<file path="src/rtl/td4_program_sequencer_if.sv">
// td4_program_sequencer_if: host command/load port and CPU control bus of the program sequencer; SEQ_BREAKPOINT_EN adds bp_enable/bp_addr/bp_hit
interface td4_program_sequencer_if #(parameter int PRESCALE_W = 8);
  logic                  cmd_load;
  logic                  cmd_run;
  logic                  cmd_step;
  logic                  cmd_stop;
  logic [PRESCALE_W-1:0] prescale;
  logic                  wr_valid;
  logic [7:0]            wr_data;
  logic                  wr_ready;
  logic                  load_done;
  logic [3:0]            cpu_pc;
  logic [3:0]            cpu_opcode;
  logic [3:0]            cpu_imm;
  logic                  cpu_exec;
  logic                  cpu_rst_n;
  logic                  step_done;
  logic                  halted;
  logic [2:0]            state;
`ifdef SEQ_BREAKPOINT_EN
  logic                  bp_enable;
  logic [3:0]            bp_addr;
  logic                  bp_hit;
  modport master (
    output cmd_load, cmd_run, cmd_step, cmd_stop, prescale, wr_valid, wr_data, cpu_pc, bp_enable, bp_addr,
    input  wr_ready, load_done, cpu_opcode, cpu_imm, cpu_exec, cpu_rst_n, step_done, halted, state, bp_hit
  );
  modport slave (
    input  cmd_load, cmd_run, cmd_step, cmd_stop, prescale, wr_valid, wr_data, cpu_pc, bp_enable, bp_addr,
    output wr_ready, load_done, cpu_opcode, cpu_imm, cpu_exec, cpu_rst_n, step_done, halted, state, bp_hit
  );
`else
  modport master (
    output cmd_load, cmd_run, cmd_step, cmd_stop, prescale, wr_valid, wr_data, cpu_pc,
    input  wr_ready, load_done, cpu_opcode, cpu_imm, cpu_exec, cpu_rst_n, step_done, halted, state
  );
  modport slave (
    input  cmd_load, cmd_run, cmd_step, cmd_stop, prescale, wr_valid, wr_data, cpu_pc,
    output wr_ready, load_done, cpu_opcode, cpu_imm, cpu_exec, cpu_rst_n, step_done, halted, state
  );
`endif
endinterface

</file>
<file path="src/rtl/td4_program_sequencer.sv">
// td4_program_sequencer: 16x8 program store plus load/run/step sequencer for a TD4-style core; SEQ_BREAKPOINT_EN adds a run-mode PC breakpoint
module td4_program_sequencer #(
  parameter int PRESCALE_W = 8
) (
  input logic clk,
  input logic rst,
  td4_program_sequencer_if.slave bus
);
  typedef enum logic [2:0] {
    IDLE  = 3'd0,
    LOAD  = 3'd1,
    FETCH = 3'd2,
    EXEC  = 3'd3,
    WAIT  = 3'd4,
    HALT  = 3'd5
  } state_t;

  state_t                state_q, state_d;
  logic                  run_q, run_d;
  logic [3:0]            waddr_q, waddr_d;
  logic [PRESCALE_W-1:0] cnt_q, cnt_d;
  logic [3:0]            opc_q, imm_q;
  logic                  load_done_q, load_done_d;
  logic                  step_done_q, step_done_d;
  logic                  rst_q;
  logic                  we;
  logic                  fetch;
  logic [7:0]            mem [16];
  logic [7:0]            rd;
`ifdef SEQ_BREAKPOINT_EN
  logic                  bp_q, bp_d;
`endif

  assign rd = mem[bus.cpu_pc];

  // next-state and pulse decode; a jump-to-self fetch is the halt condition
  always_comb begin
    state_d     = state_q;
    run_d       = run_q;
    waddr_d     = waddr_q;
    cnt_d       = cnt_q;
    we          = 1'b0;
    fetch       = 1'b0;
    load_done_d = 1'b0;
    step_done_d = 1'b0;
`ifdef SEQ_BREAKPOINT_EN
    bp_d        = 1'b0;
`endif
    case (state_q)
      IDLE: begin
        if (!bus.cmd_stop) begin
          if (bus.cmd_load) begin
            state_d = LOAD;
            waddr_d = 4'd0;
          end else if (bus.cmd_run || bus.cmd_step) begin
            state_d = FETCH;
            run_d   = bus.cmd_run;
          end
        end
      end
      LOAD: begin
        we      = bus.wr_valid;
        waddr_d = waddr_q + 4'(we);
        if (bus.cmd_stop) state_d = IDLE;
        else if (we && waddr_q == 4'd15) begin
          state_d     = IDLE;
          load_done_d = 1'b1;
        end
      end
      FETCH: begin
        fetch   = 1'b1;
        state_d = (rd[7:4] == 4'hF && rd[3:0] == bus.cpu_pc) ? HALT : EXEC;
`ifdef SEQ_BREAKPOINT_EN
        if (run_q && bus.bp_enable && bus.cpu_pc == bus.bp_addr) begin
          state_d = IDLE;
          bp_d    = !bus.cmd_stop;
        end
`endif
        if (bus.cmd_stop) state_d = IDLE;
      end
      EXEC: begin
        state_d     = (run_q && !bus.cmd_stop) ? WAIT : IDLE;
        cnt_d       = bus.prescale;
        step_done_d = !run_q;
      end
      WAIT: begin
        state_d = bus.cmd_stop ? IDLE : (cnt_q == '0 ? FETCH : WAIT);
        cnt_d   = cnt_q - 1'b1;
      end
      HALT: begin
        if (bus.cmd_stop) state_d = IDLE;
        else if (bus.cmd_load) begin
          state_d = LOAD;
          waddr_d = 4'd0;
        end
      end
      default: state_d = IDLE;
    endcase
  end

  // control registers; rst_q keeps the CPU in reset for the cycle after rst
  always_ff @(posedge clk) begin
    if (rst) begin
      state_q     <= IDLE;
      run_q       <= 1'b0;
      waddr_q     <= 4'd0;
      cnt_q       <= '0;
      opc_q       <= 4'd0;
      imm_q       <= 4'd0;
      load_done_q <= 1'b0;
      step_done_q <= 1'b0;
      rst_q       <= 1'b1;
`ifdef SEQ_BREAKPOINT_EN
      bp_q        <= 1'b0;
`endif
    end else begin
      state_q     <= state_d;
      run_q       <= run_d;
      waddr_q     <= waddr_d;
      cnt_q       <= cnt_d;
      load_done_q <= load_done_d;
      step_done_q <= step_done_d;
      rst_q       <= 1'b0;
      if (fetch) {opc_q, imm_q} <= rd;
`ifdef SEQ_BREAKPOINT_EN
      bp_q        <= bp_d;
`endif
    end
  end

  // program store survives reset; a write coinciding with rst is dropped
  always_ff @(posedge clk) begin
    if (!rst && we) mem[waddr_q] <= bus.wr_data;
  end

  assign bus.wr_ready   = state_q == LOAD;
  assign bus.load_done  = load_done_q;
  assign bus.cpu_opcode = opc_q;
  assign bus.cpu_imm    = imm_q;
  assign bus.cpu_exec   = state_q == EXEC;
  assign bus.cpu_rst_n  = !rst_q && state_q != LOAD;
  assign bus.step_done  = step_done_q;
  assign bus.halted     = state_q == HALT;
  assign bus.state      = state_q;
`ifdef SEQ_BREAKPOINT_EN
  assign bus.bp_hit     = bp_q;
`endif
endmodule

</file>
<file path="src/flat_wrapper.sv">
// flat-port wrapper written by rule: the top's interface ports become plain ports
module td4_program_sequencer_flat 
#(
  parameter int PRESCALE_W = 8
)
  (clk, rst, bus_cmd_load, bus_cmd_run, bus_cmd_step, bus_cmd_stop, bus_prescale, bus_wr_valid, bus_wr_data, bus_cpu_pc, bus_wr_ready, bus_load_done, bus_cpu_opcode, bus_cpu_imm, bus_cpu_exec, bus_cpu_rst_n, bus_step_done, bus_halted, bus_state);
  td4_program_sequencer_if #(.PRESCALE_W(PRESCALE_W)) bus_i ();
  input logic clk;
  input logic rst;
  input wire logic [$bits(bus_i.cmd_load)-1:0] bus_cmd_load;
  input wire logic [$bits(bus_i.cmd_run)-1:0] bus_cmd_run;
  input wire logic [$bits(bus_i.cmd_step)-1:0] bus_cmd_step;
  input wire logic [$bits(bus_i.cmd_stop)-1:0] bus_cmd_stop;
  input wire logic [$bits(bus_i.prescale)-1:0] bus_prescale;
  input wire logic [$bits(bus_i.wr_valid)-1:0] bus_wr_valid;
  input wire logic [$bits(bus_i.wr_data)-1:0] bus_wr_data;
  input wire logic [$bits(bus_i.cpu_pc)-1:0] bus_cpu_pc;
  output wire logic [$bits(bus_i.wr_ready)-1:0] bus_wr_ready;
  output wire logic [$bits(bus_i.load_done)-1:0] bus_load_done;
  output wire logic [$bits(bus_i.cpu_opcode)-1:0] bus_cpu_opcode;
  output wire logic [$bits(bus_i.cpu_imm)-1:0] bus_cpu_imm;
  output wire logic [$bits(bus_i.cpu_exec)-1:0] bus_cpu_exec;
  output wire logic [$bits(bus_i.cpu_rst_n)-1:0] bus_cpu_rst_n;
  output wire logic [$bits(bus_i.step_done)-1:0] bus_step_done;
  output wire logic [$bits(bus_i.halted)-1:0] bus_halted;
  output wire logic [$bits(bus_i.state)-1:0] bus_state;
  assign bus_i.cmd_load = bus_cmd_load;
  assign bus_i.cmd_run = bus_cmd_run;
  assign bus_i.cmd_step = bus_cmd_step;
  assign bus_i.cmd_stop = bus_cmd_stop;
  assign bus_i.prescale = bus_prescale;
  assign bus_i.wr_valid = bus_wr_valid;
  assign bus_i.wr_data = bus_wr_data;
  assign bus_i.cpu_pc = bus_cpu_pc;
  assign bus_wr_ready = bus_i.wr_ready;
  assign bus_load_done = bus_i.load_done;
  assign bus_cpu_opcode = bus_i.cpu_opcode;
  assign bus_cpu_imm = bus_i.cpu_imm;
  assign bus_cpu_exec = bus_i.cpu_exec;
  assign bus_cpu_rst_n = bus_i.cpu_rst_n;
  assign bus_step_done = bus_i.step_done;
  assign bus_halted = bus_i.halted;
  assign bus_state = bus_i.state;
  td4_program_sequencer #(.PRESCALE_W(PRESCALE_W)) u_core (.clk(clk), .rst(rst), .bus(bus_i));
endmodule
</file>
<file path="config.mk">
export PLATFORM = ihp-sg13g2
export DESIGN_NAME = td4_program_sequencer_flat
export DESIGN_NICKNAME = d
export VERILOG_FILES = /design/src/rtl/td4_program_sequencer_if.sv /design/src/rtl/td4_program_sequencer.sv /design/src/flat_wrapper.sv
export SDC_FILE = /design/constraint.sdc
export NUM_CORES = 1
export LEC_CHECK = 0
export ABC_AREA = 1
export ABC_CLOCK_PERIOD_IN_PS = 1000
export BUFFER_PORTS_ARGS = -buffer_cell sg13g2_buf_2
export CORE_MARGIN = 22
export CORE_UTILIZATION = 55
export DETAILED_ROUTE_END_ITERATION = 6
export MAX_ROUTING_LAYER = Metal4
export PLACE_DENSITY = 0.86
export SYNTH_ARGS = -nofsm -noshare
export SYNTH_HDL_FRONTEND = slang
export SYNTH_SLANG_ARGS = --single-unit
</file>
<file path="constraint.sdc">
create_clock -name clk -period 1 [get_ports clk]
set_input_delay 0.05 -clock clk [delete_from_list [all_inputs] [get_ports clk]]
set_output_delay 0.05 -clock clk [all_outputs]
set_load 0.01 [all_outputs]
</file>
# ---- Word level (Yosys, flattened, before mapping)
# Memories as Yosys holds them, arrays and structs flattened.
# Index checks and enable logic that the tools add are counted.
dict set report word_totals {
  reg_bits 27
  wordCells 74
  in_bits 27
  n_memories 1
  ramBits 128
  output_inout_bits 17
}
dict set report op_classes {
  n_mux 23
  bitwise 4
  eq_ne 15
  addsub 2
  reduce_logical 20
}
# name words word_bits rd rd_ports_with_merged_regs write_ports line_no
set mem_list {}
lappend mem_list {u_core.mem 16 8 1 0 1 td4_program_sequencer.sv:28} ;# logic [7:0] mem [16];
# operator n
set ops {}
lappend ops {{3-bit two-way mux} 12}
lappend ops {{3-bit case mux with 6 select lines} 1}
lappend ops {{8-bit case mux with 2 select lines} 1}
lappend ops {{4-bit == test (second input constant)} 2}
lappend ops {{8-bit zero test} 1}
lappend ops {{4-bit two-way mux} 2}
lappend ops {{4-bit case mux with 2 select lines} 1}
lappend ops {{4-bit AND reduction} 2}
lappend ops {{8-bit by 1-bit subtractor with 8-bit output (second input constant)} 1}
lappend ops {{3-bit by 2-bit == test with 1-bit output (second input constant)} 2}
lappend ops {{3-bit == test (second input constant)} 2}
lappend ops {{1-bit two-way mux} 6}
lappend ops {{3-bit by 2-bit inequality test with 1-bit output (second input constant)} 2}
lappend ops {{1-bit logical AND} 5}
lappend ops {{4-bit by 1-bit adder with 4-bit output} 1}
lappend ops {{4-bit == test} 1}
lappend ops {{1-bit zero test} 4}
lappend ops {{2-bit inequality test (second input constant)} 2}
lappend ops {{1-bit NOT} 4}
lappend ops {{2-bit nonzero test} 2}
lappend ops {{2-bit OR reduction} 2}
lappend ops {{3-bit by 1-bit == test with 1-bit output (second input constant)} 1}
lappend ops {{3-bit zero test} 1}
lappend ops {{3-bit by 1-bit inequality test with 1-bit output (second input constant)} 1}
lappend ops {{other kinds (5)} 5}

# ---- Logic depth before layout (Yosys ltp)
# Gate-level depths: netlist of run 1.
# An unclocked memory read counts as a cell.
dict set report depth {
  ltp_word 6
  ltp_mapped 15
  depth_no_buf 14
}

# ---- Worst setup path before layout of run 1
# Ideal clock, no wire load.
dict set report synth_path {
  path_kind {reg2reg}
  startpoint {register u_core.state_q[0], in the netlist u_core.bus.state[0]}
  endpoint {memory u_core.mem[3][6]}
  path_stages_with_launch 11
  path_buffers 2
  t_required_ps 874
  setup_time_ps 126
  period_less_slack_ps 1135
  setup_slack_ps -135
  arrival_time_ps 1008
  cell_sequence {dfrbpq_1 -> inv_2 -> nor2_2 -> nand2_2 -> nor4_2 -> and2_1 -> buf_8 -> nand2_2 -> buf_8 -> nand2_1 -> o21ai_1}
}
dict set report synth_via {
  elab_chain_len 5
}
# element line_no
set synth_rtl {}
lappend synth_rtl {{start: declaration} td4_program_sequencer.sv:18} ;# state_t state_q, state_d;
lappend synth_rtl {{start signal: assignment} td4_program_sequencer.sv:117} ;# state_q <= state_d;
lappend synth_rtl {{3-bit by 1-bit == test with 1-bit output} td4_program_sequencer.sv:49} ;# case (state_q)
lappend synth_rtl {{1-bit two-way mux} td4_program_sequencer.sv:49}
lappend synth_rtl {{1-bit logical AND} td4_program_sequencer.sv:133} ;# if (!rst && we) mem[waddr_q] <= bus.wr_data;
lappend synth_rtl {{1-bit two-way mux} td4_program_sequencer.sv:133}
lappend synth_rtl {{1-bit two-way mux (implied by the code)} td4_program_sequencer.sv:133}
lappend synth_rtl {{end: declaration} td4_program_sequencer.sv:28}
# No other way between the ends.

# ---- Worst setup path after layout of run 1
dict set report layout_path {
  startpoint {register u_core.state_q[0], in the netlist u_core.bus.state[0]}
  endpoint {memory u_core.mem[13][3]}
}
# Same word-level chain as after synthesis.

==> impl_metrics.tcl, run 1 <==
set metrics [dict create \
    detail_route.wirelength_microns 43400 \
    holdCritPathClass "input pin to flip-flop" \
    cp.arrival_ns 1.61 \
    ys_seq_elements 155 \
    chipHeight_microns 208 \
    insertion_delay_ns 0.38 \
    final.min_clock_period_ns 1.38 \
    cts.root.buffer_cell "sg13g2_buf_8" \
    mostFrequentLayoutCells "sg13g2_nand2_1 (188), sg13g2_buf_1 (185), sg13g2_o21ai_1 (164), sg13g2_tiehi (155), sg13g2_dfrbpq_1 (147)" \
    numClockSinks 155 \
    clockBufferDepth 3 \
    ir_drop_v 0.0328 \
    ctsHtreeMaxLevel 5 \
    worstSetupStartpointType "flip-flop" \
    drv_fanout 1 \
    grt_use_total_pct 16.5 \
    worstPathCellList "inv_4 > nor2_2 > nand2_2 > buf_1 > nor4_2 > and2_2 > nand2_2 > buf_8 > o21ai_1" \
    synthToLayoutAreaGrowth_pct 39.7 \
    result_of_the_run "finished with violations" \
    drt.antenna.violating_nets 0 \
    rows 43 \
    die-width_microns 208 \
    final.fill_count 952 \
    antennaDiodeCount 0 \
    regArea_sq_mm 0.00761 \
    slew_headroom_pct 89.4 \
    max_clock_freq_mhz 722 \
    netlist_instances 935 \
    grt_setup_unrepaired "true" \
    critical_path.max_stage_delay_ns 0.23 \
    synthSimpleGateAreaFrac_pct 24.4 \
    worst_path_most_repeated_cell "sg13g2_nand2_2" \
    ys_types 30 \
    timing_hold_violations_final 0 \
    yosys_warnings 1 \
    drt-initial-drc-count 909 \
    cts_buffers 49 \
    most_area_hungry_cell_type_in_the_yosys_netlist "sg13g2_dfrbpq_1" \
    post_drt_wl_per_cell_microns 30.2 \
    viasPerCell 6.31 \
    grt_pass1_vias 8367 \
    power.leakage_nw 566 \
    final_net_count 1462 \
    worstSetupEndpointType "flip-flop" \
    gp_congestion 0.636 \
    area_taken_by_multi_input_logic_gates_sq_mm 0.00600 \
    final_common_cell "sg13g2_nand2_1" \
    timing.critical_path.slowest_stage_cell "sg13g2_dfrbpq_2" \
    slew_of_the_pin_with_the_lowest_slew_margin_ns 0.265 \
    post-route-worst-setup-slack_ns -0.384 \
    synth_comb_area_leader "simple AND/OR/NAND/NOR gates" \
    dieArea_sq_mm 0.0431 \
    post-route-period-util_pct 138 \
    ioPinCount 44 \
    grt_max_degree 17 \
    floorplan.tapcells 0 \
    finalClockSkew_ns 0.00967 \
    critPathKind "flip-flop to flip-flop" \
    synthTopCellsByArea "sg13g2_dfrbpq_1 (52%), sg13g2_nand2_1 (11%), sg13g2_o21ai_1 (10%), sg13g2_nand3_1 (4.5%), sg13g2_buf_8 (4.0%)" \
    io_port_bufs 43 \
    setup_viol 156 \
    max_cap_viol_count 0 \
    first_pass_grt_wire_length_microns 58300 \
    worst-endpoint-required_ns 1.22 \
    grt_antenna_before_repair 0 \
    cp_max_fo 4 \
    synth.cell_area_sq_mm 0.0147 \
    synth_top_cell_area_share_pct 51.6 \
    starting_density_of_the_core_pct 55.4 \
    post_synth_xor_area_fraction_pct 0 \
    hpwlAfterDp_microns 23600 \
    path_clk_slew_ns 0.03 \
    dp_slack_ns -0.318 \
    timing_max_transition_violations_final 0 \
    muxShareOfSynthArea_pct 0 \
    synth_area_per_cell_sq_um 15.7 \
    hold-worst-slack_ns 0.0396 \
    layout_cell_share_with_drive_strength_beyond_1_pct 23.1 \
    drt_pre_antenna_iters 5 \
    floorplan.core_area_sq_mm 0.0265 \
    power_density_over_the_cells_mw_per_mm2 1020 \
    drcViolationCount 0 \
    tritoncts "done" \
    synth_compound_area_share_pct 14.1 \
    gr-total-overflow 0 \
    dr_total_vias 9079 \
    ys_seq_area_share_pct 51.6 \
    synth_flop_cell "sg13g2_dfrbpq_1" \
    violations "fanout limit, setup timing" \
]
[repair_timing]
item,CTS,global route
setup endpoints to repair,151,158
hold buffers,20,0
gates resized for setup,81,90
pin swaps,25,45
setup buffers,32,30
endpoints found under the hold margin,23,0
[synth_stat cells, types with 11 or more instances]
cell and count:
sg13g2_dfrbpq_1 155, sg13g2_inv_1 59, sg13g2_buf_1 13, sg13g2_buf_8 25
sg13g2_nor2_1 36, sg13g2_nand2b_1 25, sg13g2_nor3_1 11, sg13g2_buf_4 11
sg13g2_nand2_2 19, sg13g2_a21oi_1 43, sg13g2_nand3_1 73, sg13g2_nand2_1 230
sg13g2_o21ai_1 164
[stage by stage]
| stage | util, % | cell area, sq um | cells | setup TNS [ns] | power (mW) |
|---|---|---|---|---|---|
| 2_1_floorplan | - | 15800 | 1089 | -11.30 | 11.1 |
| 3_3_place_gp | 66.0 | 17500 | 1326 | -13.90 | 12.0 |
| 3_5_place_dp | 66.0 | 17500 | 1326 | -20.29 | 12.1 |
| 4_1_cts | 75.2 | 20000 | 1425 | -23.45 | 19.7 |
| 5_1_grt | 77.4 | 20500 | 1439 | -53.17 | 21.5 |
| 6_report | 77.4 | 20500 | 1439 | -40.25 | 21.0 |
[registers in the layout, indices dropped and copies added (netlist names), 3 cells and up]
| register | flops |
|---|---|
| u_core.bus.state | 3 |
| u_core.bus.cpu_opcode | 4 |
| u_core.mem | 128 |
| u_core.cnt_q | 8 |
| u_core.waddr_q | 4 |
| u_core.bus.cpu_imm | 4 |
[kinds of logic after synthesis]
| family | after synthesis |
|---|---|
| buffers and inverters | 123 |
| flip-flops | 155 |
| AO/OA/AOI/OAI | 223 |
| other | 1 |
| AND/OR/NAND/NOR | 433 |
[metal layers]
metal / GRT usage, % / vias to the layer above / wire length [microns]
Metal5: - / - / 0
Metal4: 2.12 / 0 / 6820
Metal3: 16.0 / 839 / 15700
Metal2: 31.6 / 4179 / 20800
Metal1: - / 4061 / -
[path summary, 6_finish.rpt]
check                           slack (ns)                 from  cells past startpoint           endpoint
worst max-delay path                 -0.38  u_core.bus.state[0]                      9  u_core.mem[13][3]
worst max register to register       -0.38  u_core.bus.state[0]                      9  u_core.mem[13][3]
worst min-delay path                  0.04       bus_wr_data[2]                      3  u_core.mem[12][2]
worst min register to register        0.29     u_core.mem[4][2]                      2   u_core.mem[4][2]
[layout make-up]
type / instances / share of cell area [%]
Sequential cell: 155 / 37.0
Multi-Input combinational cell: 656 / 29.2
Timing Repair Buffer: 353 / 18.8
Clock buffer: 50 / 7.36
Tie cell: 155 / 5.48
Inverter: 65 / 2.01
Clock inverter: 5 / 0.132
[critical path: cells and delay by family (launching register included)]
| family | cells | cell delay (ns) |
|---|---|---|
| AO/OA/AOI/OAI | 1 | 0.14 |
| buffers and inverters | 3 | 0.26 |
| flip-flops | 1 | 0.23 |
| AND/OR/NAND/NOR | 5 | 0.60 |
[power breakdown]
group | internal (mW) | switching [mW]
combinational | 1.87 | 2.35
sequential | 9.30 | 0.334
clock | 4.77 | 2.35
No activity file was read; power rests on OpenSTA's default activity.
==> inputs of run 2 (changes only) <==
Settings changed: CORE_UTILIZATION 55 to 30, PLACE_DENSITY 0.86 to 0.55, TNS_END_PERCENT from default to 20.
==> run 2 against run 1 <==
First-iteration DRC count fell by 68%. Largest power group unchanged. Cell count rose by 0.83%. Sequential power fell by 0.8%. Global-route usage fell by 7.8 points. The run still ends with fanout limit, setup timing unresolved. Die area rose by 64%. Highest routed layer unchanged. Critical path type unchanged. Critical path depth rose by 1. Via count fell by 16%. Combinational power fell by 30%. Hold slack improved by 0.0046 ns.
==> impl_metrics.tcl, run 2 (synthesis gave the netlist of run 1 again) <==
set metrics [dict create \
    floorplan.tapcells 0 \
    worstSetupEndpointType "flip-flop" \
    hold-worst-slack_ns 0.0442 \
    max_clock_freq_mhz 843 \
    biggestRegsByFlops "u_core.mem x128, u_core.cnt_q x8" \
    violations "fanout limit, setup timing" \
    chipHeight_microns 265 \
    ir_drop_v 0.0291 \
    drt.antenna.violating_nets 0 \
    slew_headroom_pct 90.2 \
    path_clk_slew_ns 0.03 \
    dieArea_sq_mm 0.0704 \
    result_of_the_run "finished with violations" \
    timing_max_transition_violations_final 0 \
    cp.arrival_ns 1.44 \
    gr-total-overflow 0 \
    grt_use_total_pct 8.71 \
    die-width_microns 265 \
    tritoncts "done" \
    post-route-worst-setup-slack_ns -0.186 \
    drcViolationCount 0 \
    worstSetupStartpointType "flip-flop" \
    final_common_cell "sg13g2_nand2_1" \
    dr_total_vias 7592 \
    detail_route.wirelength_microns 32900 \
    first_pass_grt_wire_length_microns 50500 \
    starting_density_of_the_core_pct 30.3 \
    drt-initial-drc-count 295 \
    power.leakage_nw 1880 \
    final.min_clock_period_ns 1.19 \
    holdCritPathClass "input pin to flip-flop" \
    rows 58 \
    ioPinCount 44 \
    viasPerCell 5.23 \
    slew_of_the_pin_with_the_lowest_slew_margin_ns 0.246 \
    cts_buffers 49 \
    power.total_mw 19.4 \
    regMostFlops "u_core.mem" \
    layout_cell_share_with_drive_strength_beyond_1_pct 19.0 \
    grt_antenna_before_repair 0 \
    cts.root.buffer_cell "sg13g2_buf_8" \
    synthToLayoutAreaGrowth_pct 37.6 \
    numClockSinks 155 \
    cp_max_fo 2 \
    largest_register_ff_count 128 \
    critPathKind "flip-flop to flip-flop" \
    ctsHtreeMaxLevel 5 \
    clockBufferDepth 3 \
    grt_setup_unrepaired "true" \
    dp_slack_ns -0.481 \
    post_drt_wl_per_cell_microns 22.7 \
    timing_hold_violations_final 0 \
    mostFrequentLayoutCells "sg13g2_nand2_1 (217), sg13g2_buf_1 (213), sg13g2_o21ai_1 (164), sg13g2_tiehi (155), sg13g2_dfrbpq_1 (149)" \
    gp_congestion 0.600 \
    drv_fanout 1 \
    finalClockSkew_ns 0.0102 \
    drt_pre_antenna_iters 4 \
    floorplan.core_area_sq_mm 0.0485 \
    max_cap_viol_count 0 \
    final_net_count 1474 \
    grt_max_degree 17 \
    power_density_over_the_cells_mw_per_mm2 960 \
    grt_pass1_vias 7780 \
    hpwlAfterDp_microns 24900 \
    antennaDiodeCount 0 \
    post-route-period-util_pct 119 \
    setup_viol 149 \
    final.fill_count 3072 \
    io_port_bufs 43 \
    worst-endpoint-required_ns 1.25 \
    insertion_delay_ns 0.38 \
]
==> run 2: cell count changes in the layout (fill, tap and decap cells not counted), sizes merged <==
| cell | delta |
|---|---|
| buf | +14 |
| dlygate4sd3 | -2 |
==> run 2: repair_timing <==
| item | in CTS | in global routing |
|---|---|---|
| pin swaps | 18 | 13 |
| hold endpoints to repair | 22 | 0 |
| setup buffers | 13 | 11 |
| gates resized for setup | 47 | 31 |
| setup endpoints to repair | 150 | 155 |
| hold buffers | 18 | 0 |
==> run 2: layout make-up <==
cell class,instances,area [sq um],area share [%]
Sequential cell,155,7600,37.6
Timing Repair Buffer,365,3730,18.4
Clock buffer,50,1510,7.47
Tie cell,155,1120,5.56
Inverter,65,399,1.97
Clock inverter,5,27.2,0.134
Multi-Input combinational cell,656,5840,28.9
==> run 2: through the flow <==
stage                     instance area (sq um)  setup TNS, ns  utilization [%]  instances
after floorplan                           15800         -11.30                -       1089
after global placement                    17800         -16.07             36.7       1352
after detailed placement                  17800         -18.06             36.8       1354
after CTS                                 20000         -17.31             41.3       1440
after global routing                      20200         -31.24             41.7       1451
final                                     20200         -17.29             41.7       1451
==> run 2: path summary, 6_finish.rpt <==
path / startpoint / end / slack [ns] / depth (start not counted)
min reg2reg: u_core.run_q / u_core.bus.step_done / 0.28 / 1
max: u_core.mem[2][1] / u_core.bus.state[2] / -0.19 / 10
max reg2reg: u_core.mem[2][1] / u_core.bus.state[2] / -0.19 / 10
min: bus_wr_data[3] / u_core.mem[14][3] / 0.04 / 3
==> run 2: where the power goes <==
group	internal, mW	switching [mW]
clock	4.77	2.17
combinational	1.36	1.59
sequential	9.29	0.252
==> run 2: worst max-delay path: stages (launching register included) <==
cell	delay [ns]
sg13g2_dfrbpq_1	0.18
sg13g2_nand2_1	0.06
sg13g2_nand3_1	0.05
sg13g2_nand3_1	0.15
sg13g2_a21oi_2	0.14
sg13g2_nor2_2	0.06
sg13g2_nor2_1	0.07
sg13g2_nand2_1	0.08
sg13g2_nor2_2	0.08
sg13g2_nand3_1	0.10
sg13g2_a21oi_1	0.08
==> run 2: metal layers <==
metal,routed length (microns),global-route usage (%)
Metal5,0,-
Metal2,16900,14.8
Metal4,766,0.162
Metal3,15200,10.6
==> inputs of run 3 (changes only) <==
Settings changed: SKIP_CTS_REPAIR_TIMING from default to 1.
==> run 3 against run 2 <==
The run ends with hold timing, fanout limit, setup timing unresolved. Worst setup slack got worse by 0.0023 ns. Core utilization fell by 0.36 points. Hold slack worse by 0.048 ns. Clock-buffer cell count unchanged. Sequential power about the same. Register-to-register slack barely moved. Critical path type unchanged. Critical endpoint is now u_core.mem[1][2]. Largest cell class unchanged.
==> impl_metrics.tcl, run 3 (synthesis gave the netlist of run 1 again) <==
set metrics [dict create \
    detail_route.wirelength_microns 32600 \
    worstSetupEndpointType "flip-flop" \
    regMostFlops "u_core.mem" \
    setup_total_negative_slack_ns -16.82 \
    power.total_mw 19.3 \
    setup_viol 149 \
    grt_use_total_pct 8.53 \
    result_of_the_run "finished with violations" \
    worst_setup_path_startpoint "u_core.bus.state[0]" \
    dieArea_sq_mm 0.0704 \
    grt_max_degree 17 \
    clockBufferDepth 3 \
    floorplan.core_area_sq_mm 0.0485 \
    drcViolationCount 0 \
    grt_pass1_vias 7605 \
    max_cap_viol_count 0 \
    drt.antenna.violating_nets 0 \
    final.min_clock_period_ns 1.19 \
    cp_max_fo 8 \
    finalInstanceArea_sq_mm 0.0201 \
    tritoncts "done" \
    timing.critical_path.slowest_stage_cell "sg13g2_dfrbpq_2" \
    place_inst 1354 \
    ir_drop_v 0.0276 \
    critPathKind "flip-flop to flip-flop" \
    critical_path.max_stage_delay_ns 0.19 \
    final_common_cell "sg13g2_nand2_1" \
    hold_end "u_core.mem[15][6]" \
    power.leakage_nw 1890 \
    numClockSinks 155 \
    drt-initial-drc-count 248 \
    worstSetupStartpointType "flip-flop" \
    post-route-worst-setup-slack_ns -0.188 \
    grt_antenna_before_repair 0 \
    layout_cell_share_with_drive_strength_beyond_1_pct 17.7 \
    die-width_microns 265 \
    worst_r2r_endpoint "u_core.mem[1][2]" \
    cts.root.buffer_cell "sg13g2_buf_8" \
    area_taken_by_multi_input_logic_gates_sq_mm 0.00579 \
    timing.rr.start "u_core.bus.state[0]" \
    io_port_bufs 43 \
    path_buf_inv 3 \
    metal3_wirelength_microns 15200 \
    insertion_delay_ns 0.38 \
    drt_pre_antenna_iters 6 \
    mostFrequentLayoutCells "sg13g2_nand2_1 (218), sg13g2_buf_1 (207), sg13g2_o21ai_1 (164), sg13g2_tiehi (155), sg13g2_dfrbpq_1 (151)" \
    slew_headroom_pct 90.1 \
    antennaDiodeCount 0 \
    grt_setup_unrepaired "true" \
    worstPathCellList "inv_4 > nor2_2 > nand2_2 > nor4_2 > and2_2 > buf_1 > nand2_2 > buf_4 > o21ai_1" \
    instances_no_fill 1439 \
    finalClockSkew_ns 0.00961 \
    drv_fanout 1 \
    wirelength_metal2_microns 16700 \
    regArea_sq_mm 0.00760 \
    path_clk_slew_ns 0.03 \
    rows 58 \
    reg2regPathDepth 9 \
    holdCritPathClass "input pin to flip-flop" \
    worst_path_most_repeated_cell "sg13g2_nand2_2" \
    timing_max_transition_violations_final 0 \
    cts_buffers 49 \
    hold-worst-slack_ns -0.00344 \
    post_drt_wl_per_cell_microns 22.7 \
    finalCoreUtilization_pct 41.4 \
    floorplan.tapcells 0 \
    ctsHtreeMaxLevel 5 \
    slew_of_the_pin_with_the_lowest_slew_margin_ns 0.249 \
    timing_hold_violations_final 1 \
    largest_register_ff_count 128 \
    hpwlAfterDp_microns 24900 \
    final.fill_count 3060 \
    gr-total-overflow 0 \
    chipHeight_microns 265 \
    path_delay_family "simple AND/OR/NAND/NOR gates" \
    biggestRegsByFlops "u_core.mem x128, u_core.cnt_q x8" \
    gp_congestion 0.600 \
    dp_slack_ns -0.481 \
    starting_density_of_the_core_pct 30.3 \
    min_path_cells 3 \
    worst-endpoint-required_ns 1.24 \
    final_net_count 1462 \
    power_density_over_the_cells_mw_per_mm2 963 \
    metal4WireLength_microns 682 \
    violations "hold timing, fanout limit, setup timing" \
    cp.arrival_ns 1.43 \
    worst_hold_path_startpoint "bus_wr_data[6]" \
    post-route-period-util_pct 119 \
    dr_total_vias 7497 \
    synthToLayoutAreaGrowth_pct 36.4 \
    first_pass_grt_wire_length_microns 49300 \
    worst-r2r-setup-slack_ns -0.19 \
    max_clock_freq_mhz 842 \
    placed_area_sq_mm 0.0178 \
    ioPinCount 44 \
    viasPerCell 5.21 \
]
run 3: cell count changes in the layout (fill, tap and decap cells not counted), sizes merged:
| cell | delta |
|---|---|
| dlygate4sd3 | -1 |
| buf | -11 |
run 3: worst reg2reg max path: cells and delay by family (launching register included):
kind,cells,stage delay [ns]
DFF,1,0.19
and+or+nand+nor,5,0.54
AOI/OAI and AO/OA,1,0.09
buffers and inverters,3,0.24
run 3: area by class of cell:
type                    instances  area share, %
multi-input cells             656           28.8
tie cells                     155           5.61
flip-flops and latches        155           37.9
inverters                      65           1.96
repair buffers                353           18.0
clock buffers                  50           7.53
clock inverters                 5          0.136
run 3: worst max-delay path by stage:
stage / end / cells past startpoint
after global placement: u_core.bus.state[1] / 14
after CTS: u_core.mem[9][4] / 8
after global routing: u_core.mem[1][4] / 9
final: u_core.mem[1][2] / 9
after detailed placement: u_core.bus.state[2] / 14
after floorplan: u_core.mem[3][6] / 10
run 3: layer usage:
layer	up-vias	track usage (%)	share of wire, %
Metal5	-	-	0
Metal3	103	10.5	47
Metal1	4069	-	-
Metal4	0	0.0872	2.1
Metal2	3325	14.5	51
run 3: power breakdown:
group | switching (mW) | internal (mW) | total, mW
clock network | 2.17 | 4.77 | 6.94
logic | 1.55 | 1.28 | 2.83
registers | 0.246 | 9.29 | 9.54
